File: config.mk
export PLATFORM = ihp-sg13g2
export DESIGN_NAME = sprite_line_scheduler_flat
export DESIGN_NICKNAME = d
export VERILOG_FILES = /design/src/rtl/sprite_sched_pkg.sv /design/src/rtl/sprite_line_scheduler_if.sv /design/src/rtl/sprite_line_bank.sv /design/src/rtl/sprite_line_scheduler.sv /design/src/flat_wrapper.sv
export SDC_FILE = /design/constraint.sdc
export NUM_CORES = 1
export LEC_CHECK = 0
export ABC_AREA = 1
export ABC_CLOCK_PERIOD_IN_PS = 2350
export BUFFER_PORTS_ARGS = -buffer_cell sg13g2_buf_4
export CAP_MARGIN = 20
export CELL_PAD_IN_SITES_DETAIL_PLACEMENT = 1
export CELL_PAD_IN_SITES_GLOBAL_PLACEMENT = 2
export CORE_AREA = 18 18 166 228
export CTS_CLUSTER_SIZE = 7
export DETAILED_ROUTE_END_ITERATION = 10
export DIE_AREA = 0 0 184 246
export GPL_TIMING_DRIVEN = 1
export PLACE_DENSITY_LB_ADDON = 0.25
export SETUP_SLACK_MARGIN = 0.5
export SYNTH_ARGS = -nofsm -noshare
export SYNTH_HDL_FRONTEND = slang
export SYNTH_SLANG_ARGS = --single-unit
export TNS_END_PERCENT = 10
File: constraint.sdc
create_clock -name Clk -period 2.35 [get_ports Clk]
set_input_delay 0.47 -clock Clk [delete_from_list [all_inputs] [get_ports Clk]]
set_output_delay 0.47 -clock Clk [all_outputs]
set_load 0.05 [all_outputs]
File: src/rtl/sprite_sched_pkg.sv
// Shared definitions for the per-scanline sprite scheduler.
//   - Object table geometry and object index assignments
//   - Field widths used by the scheduler, its list storage and its bus
//   - Scheduler FSM state encoding
package sprite_sched_pkg;

  localparam int NUM_OBJ      = 18;  // 0 = chef, 1 = enemy, 2..17 = burger layers
  localparam int MAX_PER_LINE = 8;   // list slots per line

  localparam int IDX_W  = 5;   // object index width
  localparam int Y_W    = 10;  // game-space y width
  localparam int H_W    = 5;   // object height width
  localparam int SLOT_W = 3;   // list slot address width
  localparam int CNT_W  = 4;   // list entry count width (0..8)

  localparam logic [IDX_W-1:0] OBJ_CHEF        = 5'd0;
  localparam logic [IDX_W-1:0] OBJ_ENEMY       = 5'd1;
  localparam logic [IDX_W-1:0] OBJ_BURGER_BASE = 5'd2;

  localparam int CHEF_H  = 16;
  localparam int LAYER_H = 8;
  localparam int GAME_H  = 215;

  typedef enum logic [1:0] {
    IDLE,
    SCAN,
    FINISH
  } sched_state_e;

endpackage

File: src/rtl/sprite_line_scheduler_if.sv
// Object table fetch bus between the scheduler and the upstream table mux.
//   obj_idx   : object index requested by the scheduler
//   obj_valid : object exists / is drawn (combinational response to obj_idx)
//   obj_y     : object top y
//   obj_h     : object height (0 means the object never hits)
// Modports: master = scheduler side, slave = object table side.
interface sprite_line_scheduler_if;
  import sprite_sched_pkg::*;

  logic [IDX_W-1:0] obj_idx;
  logic             obj_valid;
  logic [Y_W-1:0]   obj_y;
  logic [H_W-1:0]   obj_h;

  modport master (output obj_idx, input obj_valid, input obj_y, input obj_h);
  modport slave  (input obj_idx, output obj_valid, output obj_y, output obj_h);
endinterface

File: src/rtl/sprite_line_bank.sv
// Double-buffered sprite list storage.
//   Clk, Reset_n     : clock, asynchronous active-low reset
//   swap_i           : exchange front and back banks
//   clear_i          : empty the bank that is back after this edge
//   wr_en_i/wr_idx_i : append an object index to the back bank
//   set_ovf_i        : flag the back bank as overflowed
//   rd_slot_i        : front-bank read address
//   rd_idx_o         : front-bank entry at rd_slot_i (combinational)
//   front_count_o/front_ovf_o, back_count_o/back_ovf_o : per-bank status
module sprite_line_bank
  import sprite_sched_pkg::*;
(
  input  logic              Clk,
  input  logic              Reset_n,
  input  logic              swap_i,
  input  logic              clear_i,
  input  logic              wr_en_i,
  input  logic [IDX_W-1:0]  wr_idx_i,
  input  logic              set_ovf_i,
  input  logic [SLOT_W-1:0] rd_slot_i,
  output logic [IDX_W-1:0]  rd_idx_o,
  output logic [CNT_W-1:0]  front_count_o,
  output logic              front_ovf_o,
  output logic [CNT_W-1:0]  back_count_o,
  output logic              back_ovf_o
);

  logic             front_sel_q;
  logic             front_sel_d;
  logic [IDX_W-1:0] rd_word [2];
  logic [CNT_W-1:0] count_w [2];
  logic             ovf_w   [2];

  assign front_sel_d = front_sel_q ^ swap_i;

  always_ff @(posedge Clk or negedge Reset_n) begin
    if (!Reset_n) front_sel_q <= 1'b0;
    else          front_sel_q <= front_sel_d;
  end

  for (genvar gi = 0; gi < 2; gi++) begin : g_bank
    localparam logic BANK_ID = 1'(gi);

    logic [IDX_W-1:0] mem_q [MAX_PER_LINE];
    logic [CNT_W-1:0] count_q;
    logic             ovf_q;
    logic             clear_this;
    logic             is_back;

    // Clear targets the bank that will be back once any swap has taken
    // effect, so a swap+clear empties the old front bank.
    assign clear_this = clear_i && (front_sel_d != BANK_ID);
    assign is_back    = (front_sel_q != BANK_ID);

    always_ff @(posedge Clk or negedge Reset_n) begin
      if (!Reset_n) begin
        count_q <= '0;
        ovf_q   <= 1'b0;
        for (int i = 0; i < MAX_PER_LINE; i++) mem_q[i] <= '0;
      end else if (clear_this) begin
        count_q <= '0;
        ovf_q   <= 1'b0;
      end else if (is_back) begin
        if (wr_en_i) begin
          mem_q[count_q[SLOT_W-1:0]] <= wr_idx_i;
          count_q                    <= count_q + 1'b1;
        end
        if (set_ovf_i) ovf_q <= 1'b1;
      end
    end

    assign rd_word[gi] = mem_q[rd_slot_i];
    assign count_w[gi] = count_q;
    assign ovf_w[gi]   = ovf_q;
  end

  assign rd_idx_o      = rd_word[front_sel_q];
  assign front_count_o = count_w[front_sel_q];
  assign front_ovf_o   = ovf_w[front_sel_q];
  assign back_count_o  = count_w[~front_sel_q];
  assign back_ovf_o    = ovf_w[~front_sel_q];

endmodule

File: src/rtl/sprite_line_scheduler.sv
// Per-scanline sprite scheduler. On each line_start it walks the 18-entry
// object table (one object per cycle) and builds an ascending-index list of
// up to 8 objects covering next_line into the back bank; the finished list
// becomes the front bank on the following line_start.
//   Clk, Reset_n            : clock, asynchronous active-low reset
//   line_start, next_line   : hblank pulse and the game line to build
//   obj_bus (master)        : object table fetch bus
//   rd_slot, rd_idx, rd_hit : front-bank read port (combinational)
//   front_count, overflow   : front-bank entry count and overflow flag
//   busy, done              : scan in progress / one-cycle completion pulse
//   ovf_lines               : saturating count of overflowed lines
// Build option: define SPRITE_OVF_CNT_EN to build the ovf_lines counter;
// otherwise ovf_lines is tied to 0.
module sprite_line_scheduler
  import sprite_sched_pkg::*;
(
  input  logic                     Clk,
  input  logic                     Reset_n,
  input  logic                     line_start,
  input  logic [Y_W-1:0]           next_line,
  sprite_line_scheduler_if.master  obj_bus,
  input  logic [SLOT_W-1:0]        rd_slot,
  output logic [IDX_W-1:0]         rd_idx,
  output logic                     rd_hit,
  output logic [CNT_W-1:0]         front_count,
  output logic                     busy,
  output logic                     done,
  output logic                     overflow,
  output logic [7:0]               ovf_lines
);

  localparam logic [IDX_W-1:0] LAST_IDX = IDX_W'(NUM_OBJ - 1);
  localparam logic [CNT_W-1:0] MAX_CNT  = CNT_W'(MAX_PER_LINE);

  sched_state_e     state_q, state_d;
  logic [IDX_W-1:0] obj_idx_q, obj_idx_d;
  logic [Y_W-1:0]   line_q, line_d;
  logic             back_complete_q, back_complete_d;

  logic             swap, clear, wr_en, set_ovf, restart, hit;
  logic [CNT_W-1:0] back_count;
  logic             back_ovf;
  logic [Y_W:0]     obj_bottom;

  // One extra bit keeps obj_y + obj_h from wrapping near the top of the range.
  assign obj_bottom = {1'b0, obj_bus.obj_y} + {{(Y_W + 1 - H_W){1'b0}}, obj_bus.obj_h};
  assign hit = obj_bus.obj_valid &&
               (line_q >= obj_bus.obj_y) &&
               ({1'b0, line_q} < obj_bottom);

  always_ff @(posedge Clk or negedge Reset_n) begin
    if (!Reset_n) begin
      state_q         <= IDLE;
      obj_idx_q       <= '0;
      line_q          <= '0;
      back_complete_q <= 1'b0;
    end else begin
      state_q         <= state_d;
      obj_idx_q       <= obj_idx_d;
      line_q          <= line_d;
      back_complete_q <= back_complete_d;
    end
  end

  always_comb begin
    state_d         = state_q;
    obj_idx_d       = obj_idx_q;
    line_d          = line_q;
    back_complete_d = back_complete_q;
    swap            = 1'b0;
    clear           = 1'b0;
    wr_en           = 1'b0;
    set_ovf         = 1'b0;
    restart         = 1'b0;
    done            = 1'b0;

    unique case (state_q)
      IDLE: begin
        if (line_start) begin
          swap            = back_complete_q;
          back_complete_d = 1'b0;
          restart         = 1'b1;
        end
      end
      SCAN: begin
        if (line_start) begin
          restart = 1'b1;  // abandon; rebuild the same back bank
        end else begin
          wr_en     = hit && (back_count < MAX_CNT);
          set_ovf   = hit && (back_count >= MAX_CNT);
          obj_idx_d = obj_idx_q + 1'b1;
          if (obj_idx_q == LAST_IDX) state_d = FINISH;
        end
      end
      FINISH: begin
        if (line_start) begin
          restart = 1'b1;  // abandoned scans never report done
        end else begin
          done            = 1'b1;
          back_complete_d = 1'b1;
          obj_idx_d       = '0;
          state_d         = IDLE;
        end
      end
      default: state_d = IDLE;
    endcase

    if (restart) begin
      line_d    = next_line;
      obj_idx_d = '0;
      clear     = 1'b1;
      state_d   = SCAN;
    end
  end

  sprite_line_bank u_bank (
    .Clk           (Clk),
    .Reset_n       (Reset_n),
    .swap_i        (swap),
    .clear_i       (clear),
    .wr_en_i       (wr_en),
    .wr_idx_i      (obj_idx_q),
    .set_ovf_i     (set_ovf),
    .rd_slot_i     (rd_slot),
    .rd_idx_o      (rd_idx),
    .front_count_o (front_count),
    .front_ovf_o   (overflow),
    .back_count_o  (back_count),
    .back_ovf_o    (back_ovf)
  );

  assign obj_bus.obj_idx = obj_idx_q;
  assign busy            = (state_q != IDLE);
  assign rd_hit          = ({1'b0, rd_slot} < front_count);

`ifdef SPRITE_OVF_CNT_EN
  logic [7:0] ovf_lines_q;

  always_ff @(posedge Clk or negedge Reset_n) begin
    if (!Reset_n) begin
      ovf_lines_q <= '0;
    end else if (swap && back_ovf && (ovf_lines_q != 8'hFF)) begin
      ovf_lines_q <= ovf_lines_q + 1'b1;
    end
  end

  assign ovf_lines = ovf_lines_q;
`else
  logic unused_back_ovf;
  assign unused_back_ovf = back_ovf;
  assign ovf_lines       = '0;
`endif

endmodule

File: src/flat_wrapper.sv
// flat-port wrapper written by rule: the top's interface ports become plain ports
module sprite_line_scheduler_flat import sprite_sched_pkg::*;
  (Clk, Reset_n, line_start, next_line, rd_slot, rd_idx, rd_hit, front_count, busy, done, overflow, ovf_lines, obj_bus_obj_idx, obj_bus_obj_valid, obj_bus_obj_y, obj_bus_obj_h);
  sprite_line_scheduler_if obj_bus_i ();
  input  logic Clk;
  input  logic Reset_n;
  input  logic line_start;
  input  logic [Y_W-1:0] next_line;
  input  logic [SLOT_W-1:0] rd_slot;
  output logic [IDX_W-1:0] rd_idx;
  output logic rd_hit;
  output logic [CNT_W-1:0] front_count;
  output logic busy;
  output logic done;
  output logic overflow;
  output logic [7:0] ovf_lines;
  output wire logic [$bits(obj_bus_i.obj_idx)-1:0] obj_bus_obj_idx;
  input wire logic [$bits(obj_bus_i.obj_valid)-1:0] obj_bus_obj_valid;
  input wire logic [$bits(obj_bus_i.obj_y)-1:0] obj_bus_obj_y;
  input wire logic [$bits(obj_bus_i.obj_h)-1:0] obj_bus_obj_h;
  assign obj_bus_obj_idx = obj_bus_i.obj_idx;
  assign obj_bus_i.obj_valid = obj_bus_obj_valid;
  assign obj_bus_i.obj_y = obj_bus_obj_y;
  assign obj_bus_i.obj_h = obj_bus_obj_h;
  sprite_line_scheduler u_core (.Clk(Clk), .Reset_n(Reset_n), .line_start(line_start), .next_line(next_line), .obj_bus(obj_bus_i), .rd_slot(rd_slot), .rd_idx(rd_idx), .rd_hit(rd_hit), .front_count(front_count), .busy(busy), .done(done), .overflow(overflow), .ovf_lines(ovf_lines));
endmodule
==> results.md, run 1 <==
* Power per cell area at 369 nW/µm²
* WL/cell at 28.4 µm
* Area Overhead vs Synth at 16.6%
* CTS max path bufs at 2
* Final #Nets at 994
* PnR Total Power at 4.94 mW
* Die Width at 184 µm
* Largest family of logic cells by synthesized area: simple AND/OR/NAND/NOR gates
* Synth cell count leaders: nand2_1 (210), nand3_1 (120), dfrbpq_1 (109), inv_1 (81), o21ai_1 (75)
* Hold Buf Count CTS at 0
* Hold Fails Final Rpt at 0
* Simple-gate area share of the yosys netlist at 0.308
* First-pass GRT wire length at 43100 µm
* CTS root buf: buf_8
* Area share of the largest cell type after synthesis at 0.465
* Internal power at 3.87 mW
* Crit path time final at 2.04 ns
* Yosys reg bits at 109
* Switching Fraction at 0.216
* Clock share of power at 0.318
* CP Max Fanout at 8
* Fin cells at 963
* Crit Path Class: input port to flop
* Starting density of the core at 0.375
* CP endpoint kind: flop
* Flop pwr share at 0.541
* DRT Wirelength at 27300 µm
* Seq/Total Area, Yosys at 0.465
* Dpl ws at -0.119 ns
* CTS H-Tree Depth at 4
* Vias in the first global route at 6165
* Synth Flop Type: dfrbpq_1
* Mux cell area share after synthesis at 0.00158
* Worst-Skew Late Latency at 0.30 ns
* Clock-pin slew on the worst setup and hold paths at 0.03 ns
* Buffers on Ports at 49
* Iteration-0 DRC Markers at 290
* Final WS setup at 0.306 ns
* Total GRT Usage at 0.0831
* Core Rows at 55
* LEAKAGE at 1050 nW
* Largest area contributor in the netlist: dfrbpq_1
* Status: complete, but fails checks
* Switching power at 1.07 mW
* Worst-Margin Slew at 0.376 ns
* Worst slew margin at 0.850
* Peak VDD IR at 20300 µV
* Xor and xnor area share after synthesis at 0.00885
* Combinational Power Share at 0.141
* CTS tree: built
* RSZ-0062 raised after global routing: yes
* HPWL Detailed at 21900 µm
* Layout cell share with drive strength beyond 1 at 0.131
* Initial antenna violation count at 0
* Final setup vio count at 0
* Die Y at 246 µm
* Total number of vias at 5880
* Cells after DPL at 927
* Ports at 58
* Final Skew at 0.00720 ns
* Compound-Gate Fraction of Synth Area at 0.113
* Max Cap Violations at 0
* Fmax achieved at 489 MHz
* Core outline area at 30600 µm²
* Largest net degree at the start of global routing at 17
* Routed Antenna Nets at 0
* WP data arrival at 2.23 ns
* Yosys cell types at 29
* Number of diodes at 0
* Syn Inst Count at 831
* Syn avg cell area at 13.8 µm²
* Vias per inst at 6.11
* HP Class: flop to flop
* Drc violations at 0
* Fillers at 2236
* Synthesis Warnings at 1
* Cell with the most instances after synthesis: nand2_1
* DIE AREA at 45300 µm²
* Final Max Slew Viols at 0
* CP Launch Type: input port
* Tap Cells at 0
* Grt ovf at 0
* Part of the cycle the worst path needs at 0.870
* Max-fanout violation count at 1
* Total CTS buffers at 17
* Cell Area, Synth at 11500 µm²
* Clock sink total at 109
* Placer congestion estimate at 0.546
* Failing checks: fanout limit
* Crit path required time at 2.53 ns
* Dominant cells by area after synthesis: dfrbpq_1 (47%), nand2_1 (13%), nand3_1 (9.5%)
* Pre-antenna DRT Iters at 5
-- critical path, stage by stage --
cell	delay [ns]
buf_16	0.05
nand2_2	0.06
o21ai_1	0.18
nand2_2	0.10
nand2_2	0.04
nand2_2	0.06
nand2_2	0.04
nand2_2	0.06
nand2_2	0.06
nand4_1	0.16
inv_2	0.06
nand2_2	0.04
a22oi_1	0.10
nand2_2	0.08
a21oi_2	0.16
buf_4	0.17
nand4_1	0.10
buf_1	0.14
nand2_1	0.05
nand2_1	0.05
-- power groups by stage --
stage	sequential, mW	clock (mW)	combinational [mW]
4_1_cts	2.67	1.59	0.699
2_1_floorplan	2.69	0	0.434
3_3_place_gp	2.69	0	0.673
3_5_place_dp	2.70	0	0.686
5_1_grt	2.68	1.67	0.771
6_report	2.67	1.57	0.695
-- layout by cell type, fill, tap and decap left out, drive strengths merged, types with 15 or more instances in the layout --
cell type / instances
nor2: 34
buf: 185
nand2b: 15
o21ai: 75
dfrbpq: 109
nand3: 120
a21oi: 54
nand2: 223
inv: 85
nand4: 17
-- repair_timing --
action / 4_1_cts / 5_1_grt
gates resized for setup: 25 / 7
pin swaps: 6 / 6
setup buffers: 12 / 4
setup endpoints to repair: 92 / 96
-- stage by stage --
stage / hold slack (ns) / utilization / TNS [ns] / instance area, µm²
3_5_place_dp: 0.278 / 0.403 / -2.67 / 12300
5_1_grt: 0.280 / 0.437 / 0 / 13400
6_report: 0.286 / 0.437 / 0 / 13400
3_3_place_gp: 0.274 / 0.403 / -0.0125 / 12300
4_1_cts: 0.287 / 0.434 / 0 / 13300
2_1_floorplan: 0.263 / - / 0 / 11600
-- final cells by class --
class / instances / area, µm² / share of cell area
sequential: 109 / 5340 / 0.399
inverter: 82 / 450 / 0.0336
tie: 8 / 58.1 / 0.00434
clock buffer: 17 / 749 / 0.0560
multi-input combinational: 576 / 4990 / 0.373
clock inverter: 3 / 16.3 / 0.00122
timing repair buffer: 168 / 1790 / 0.133
-- logic make-up (layout without fill, tap and decap cells) --
logic type	Yosys count	after routing
compound gates	140	140
xor+xnor	7	7
simple gates	428	428
buf+inv	145	270
flops	109	109
mux	1	1
other cells	1	8
-- metal layers --
metal / share of wire / wire, µm / vias up / GRT usage
Metal1: - / - / 3051 / -
Metal2: 0.58 / 15700 / 2715 / 0.227
Metal3: 0.40 / 10800 / 112 / 0.116
Metal4: 0.028 / 774 / 2 / 0.00107
Metal5: 0.00022 / 6 / - / 0
-- final timing paths --
kind | depth (start not counted) | to | slack [ns] | start
worst min-delay path | 2 | u_core.u_bank.g_bank[0].mem_q[35] | 0.29 | u_core.u_bank.g_bank[0].mem_q[35]
worst min register to register | 2 | u_core.u_bank.g_bank[0].mem_q[35] | 0.29 | u_core.u_bank.g_bank[0].mem_q[35]
max in group asynchronous | 4 | u_core.u_bank.g_bank[1].mem_q[12] | 1.26 | Reset_n
min in group asynchronous | 2 | u_core.line_q[0] | 0.49 | Reset_n
worst max register to register | 20 | u_core.u_bank.g_bank[0].mem_q[33] | 0.51 | u_core.line_q[1]
worst max-delay path | 20 | u_core.u_bank.g_bank[0].mem_q[33] | 0.31 | obj_bus_obj_y[0]
-- sequential cells by signal, indices dropped and copies added, names as in the netlist --
register and cells:
u_core.line_q 10, u_core.u_bank.g_bank.count_q 8, u_core.u_bank.g_bank.mem_q 80, u_core.back_complete_q 1
u_core.obj_bus.obj_idx 5, u_core.u_bank.g_bank.ovf_q 2, u_core.state_q 2, u_core.u_bank.front_sel_q 1
(Power assumes the default switching activity.)
==> run 2, diff against run 1 <==
Settings changed: BUFFER_PORTS_ARGS -buffer_cell sg13g2_buf_4 to -buffer_cell sg13g2_buf_2, CORE_AREA 18 18 166 228 to 18 18 164 225, CTS_BUF_LIST set to sg13g2_buf_8, DIE_AREA 0 0 184 246 to 0 0 182 243.
==> run 2 against run 1 <==
The flow still finishes with violations (fanout limit); sequential power about the same; die area down 2.3%; clock power down 36%; hold slack better by 0.0016 ns; count of clock-buffer cells in the layout unchanged; combinational power down 2%; largest cell class unchanged.
==> results.md, run 2 (synthesis gave the netlist of run 1 again) <==
* Worst-Margin Slew at 0.297 ns (-0.0793 ns)
* LEAKAGE at 1010 nW (-3.8%)
* Leading cell type in the layout, fill and taps excluded: nand2_1
* Total number of vias at 5973 (+1.6%)
* Buffers on Ports at 49 (unchanged)
* CP bufs+invs at 5 (+1)
* Failing checks: fanout limit
* Fin cells at 966 (+0.31%)
* CTS max path bufs at 2 (unchanged)
* Fmax achieved at 482 MHz (-1.4%)
* Hold Buf Count CTS at 0 (unchanged)
* Final #Nets at 997 (+0.30%)
* Number of diodes at 0 (unchanged)
* Final Skew at 0.00544 ns (-0.00176 ns)
* Area Overhead vs Synth at 12.7%
* HPWL Detailed at 21600 µm (-1.3%)
* Combinational Power Share at 0.157 (+0.016)
* Largest regs: u_core.u_bank.g_bank.mem_q: 80 flops, u_core.line_q: 10 flops, u_core.u_bank.g_bank.count_q: 8 flops
* Max reg flops at 80 (unchanged)
* Fillers at 2188 (-2.1%)
* Die Width at 182 µm (-1.1%)
* Clock share of power at 0.232 (-0.086)
* Worst-Skew Late Latency at 0.24 ns (-0.06 ns)
* Biggest register: u_core.u_bank.g_bank.mem_q
* Crit path largest cell delay at 0.18 ns (about the same)
* Grt ovf at 0 (unchanged)
* Worst slew margin at 0.881 (+0.0316)
* CTS root buf: buf_8
* Core outline area at 29700 µm² (-3.1%)
* Final Max Slew Viols at 0 (unchanged)
* Max Cap Violations at 0 (unchanged)
* Crit path time final at 2.07 ns (+0.0291 ns)
* WL/cell at 28.6 µm (+0.91%)
* Placer congestion estimate at 0.533 (-2.5%)
* Critical-path top delay cell: nand3_1
* Crit path required time at 2.46 ns (-0.07 ns)
* Final setup vio count at 0 (unchanged)
* CP Max Fanout at 4 (-4)
* Largest net degree at the start of global routing at 17 (unchanged)
* DIE AREA at 44200 µm² (-2.3%)
* Clock-pin slew on the worst setup and hold paths at 0.03 ns (about the same)
* Max-fanout violation count at 1 (unchanged)
* DRT Wirelength at 27700 µm (+1.2%)
* Vias per inst at 6.18 (+1.3%)
* Pre-antenna DRT Iters at 4 (-1)
* Switching power at 1000 µW (-6.2%)
* First-pass GRT wire length at 43500 µm (+0.84%)
* Status: complete, but fails checks
* Tap Cells at 0 (unchanged)
* Flop pwr share at 0.611 (+0.070)
* Peak VDD IR at 5950 µV (-71%)
* Most frequent cell on the critical path: nand2_2
* Die Y at 243 µm (-1.2%)
* CP endpoint kind: flop
* Total CTS buffers at 17 (unchanged)
* Iteration-0 DRC Markers at 310 (+6.9%)
* CP Launch Type: input port
* Power per cell area at 337 nW/µm² (-8.6%)
* Vias in the first global route at 6265 (+1.6%)
* HP Class: flop to flop
* Crit Path Class: input port to flop
* Cells after DPL at 927 (unchanged)
* Total GRT Usage at 0.0866 (+0.00342)
* Worst hold slack at 0.288 ns (+0.00159 ns)
* Core Rows at 54 (-1.8%)
* Part of the cycle the worst path needs at 0.882 (+0.0124)
* Top Family by Delay on Critical Path: simple AND/OR/NAND/NOR gates
* Drc violations at 0 (unchanged)
* Internal power at 3.36 mW (-13%)
* Switching Fraction at 0.229 (+0.0136)
* Clock sink total at 109 (unchanged)
* Most frequent cells in the layout: nand2_1 (203), nand3_1 (120), dfrbpq_1 (109)
* WP data arrival at 2.19 ns (-0.04 ns)
* Initial antenna violation count at 0 (unchanged)
* Hold Fails Final Rpt at 0 (unchanged)
* Worst-path cell chain: buf_8, nor2_2, o21ai_1, nand2_2, nand2_2, nand2_2, buf_1, buf_1, a21oi_1, nand2b_1, nand2_1, nand2b_1, nand2_1, nand3_1, nand2_2, nand2_2, nand2_2, nand3_1, nor2b_2, buf_8, buf_2, nand3_1, nand2_1
* Layout cell share with drive strength beyond 1 at 0.133 (+0.00166)
* Starting density of the core at 0.387 (+0.0120)
* Core Util, Final at 0.436 (-0.00131)
* Ports at 58 (unchanged)
* CTS H-Tree Depth at 4 (unchanged)
* Routed Antenna Nets at 0 (unchanged)
* RSZ-0062 raised after global routing: yes
* CTS tree: built
run 2: worst paths after layout:
kind / cells after the start / start / slack (ns) / end
worst max-delay path: 23 / obj_bus_obj_h[1] / 0.28 / u_core.u_bank.g_bank[0].mem_q[9]
worst min-delay path: 2 / u_core.u_bank.g_bank[1].mem_q[14] / 0.29 / u_core.u_bank.g_bank[1].mem_q[14]
worst max register to register: 21 / u_core.line_q[1] / 0.45 / u_core.u_bank.g_bank[0].mem_q[9]
worst min register to register: 2 / u_core.u_bank.g_bank[1].mem_q[14] / 0.29 / u_core.u_bank.g_bank[1].mem_q[14]
max in group asynchronous: 4 / Reset_n / 1.17 / u_core.u_bank.g_bank[0].mem_q[15]
min in group asynchronous: 1 / Reset_n / 0.50 / u_core.u_bank.g_bank[1].count_q[3]
run 2: what timing repair did:
item                                    CTS  global route
pin swaps                                21            18
endpoints found under the setup margin   95            96
gates resized for setup                  37            10
gates cloned                              0             0
setup buffers                            17             2
run 2: power by group through the flow:
stage	clock (mW)	combinational (mW)	sequential [mW]
after floorplan	0	0.434	2.69
after global placement	0	0.646	2.69
after detailed placement	0	0.657	2.69
after CTS	1.03	0.680	2.66
after global routing	1.10	0.752	2.67
final	1.01	0.684	2.66
run 2: cell type report:
class	count	area [µm²]	share of cell area
Inverter	82	450	0.0348
Multi-Input combinational cell	576	4980	0.385
Sequential cell	109	5340	0.413
Tie cell	8	58.1	0.00449
Timing Repair Buffer	171	1690	0.130
Clock inverter	3	16.3	0.00126
Clock buffer	17	401	0.0310
run 2: per-stage QoR:
step / power [mW] / setup WS [ns] / setup TNS [ns] / cell area, µm²
6_report: 4.36 / 0.277 / 0 / 12900
2_1_floorplan: 3.12 / 0.322 / 0 / 11600
5_1_grt: 4.52 / 0.130 / 0 / 12900
4_1_cts: 4.37 / 0.325 / 0 / 12800
3_3_place_gp: 3.33 / 0.00267 / 0 / 12100
3_5_place_dp: 3.34 / -0.0502 / -0.752 / 12100
run 2: worst reg2reg max path, stage delays in order, from the launching register on:
cell and delay (ns):
dfrbpq_1 0.19, inv_1 0.07, nand3_1 0.09, nand2_1 0.06
nand3_1 0.09, nand2_1 0.05, nand2b_1 0.07, nand2_1 0.05
nand2b_1 0.06, nand2_1 0.04, nand2b_1 0.06, nand2_1 0.04
nand3_1 0.08, nand2_2 0.05, nand2_2 0.06, nand2_2 0.06
nand3_1 0.18, nor2b_2 0.11, buf_8 0.11, buf_2 0.09
nand3_1 0.09, nand2_1 0.07
run 2: routing by layer:
metal	track usage	up-vias	wire, µm
Metal1	-	3059	-
Metal2	0.242	2785	15600
Metal3	0.120	124	11000
Metal4	0	5	981
Metal5	0	-	42
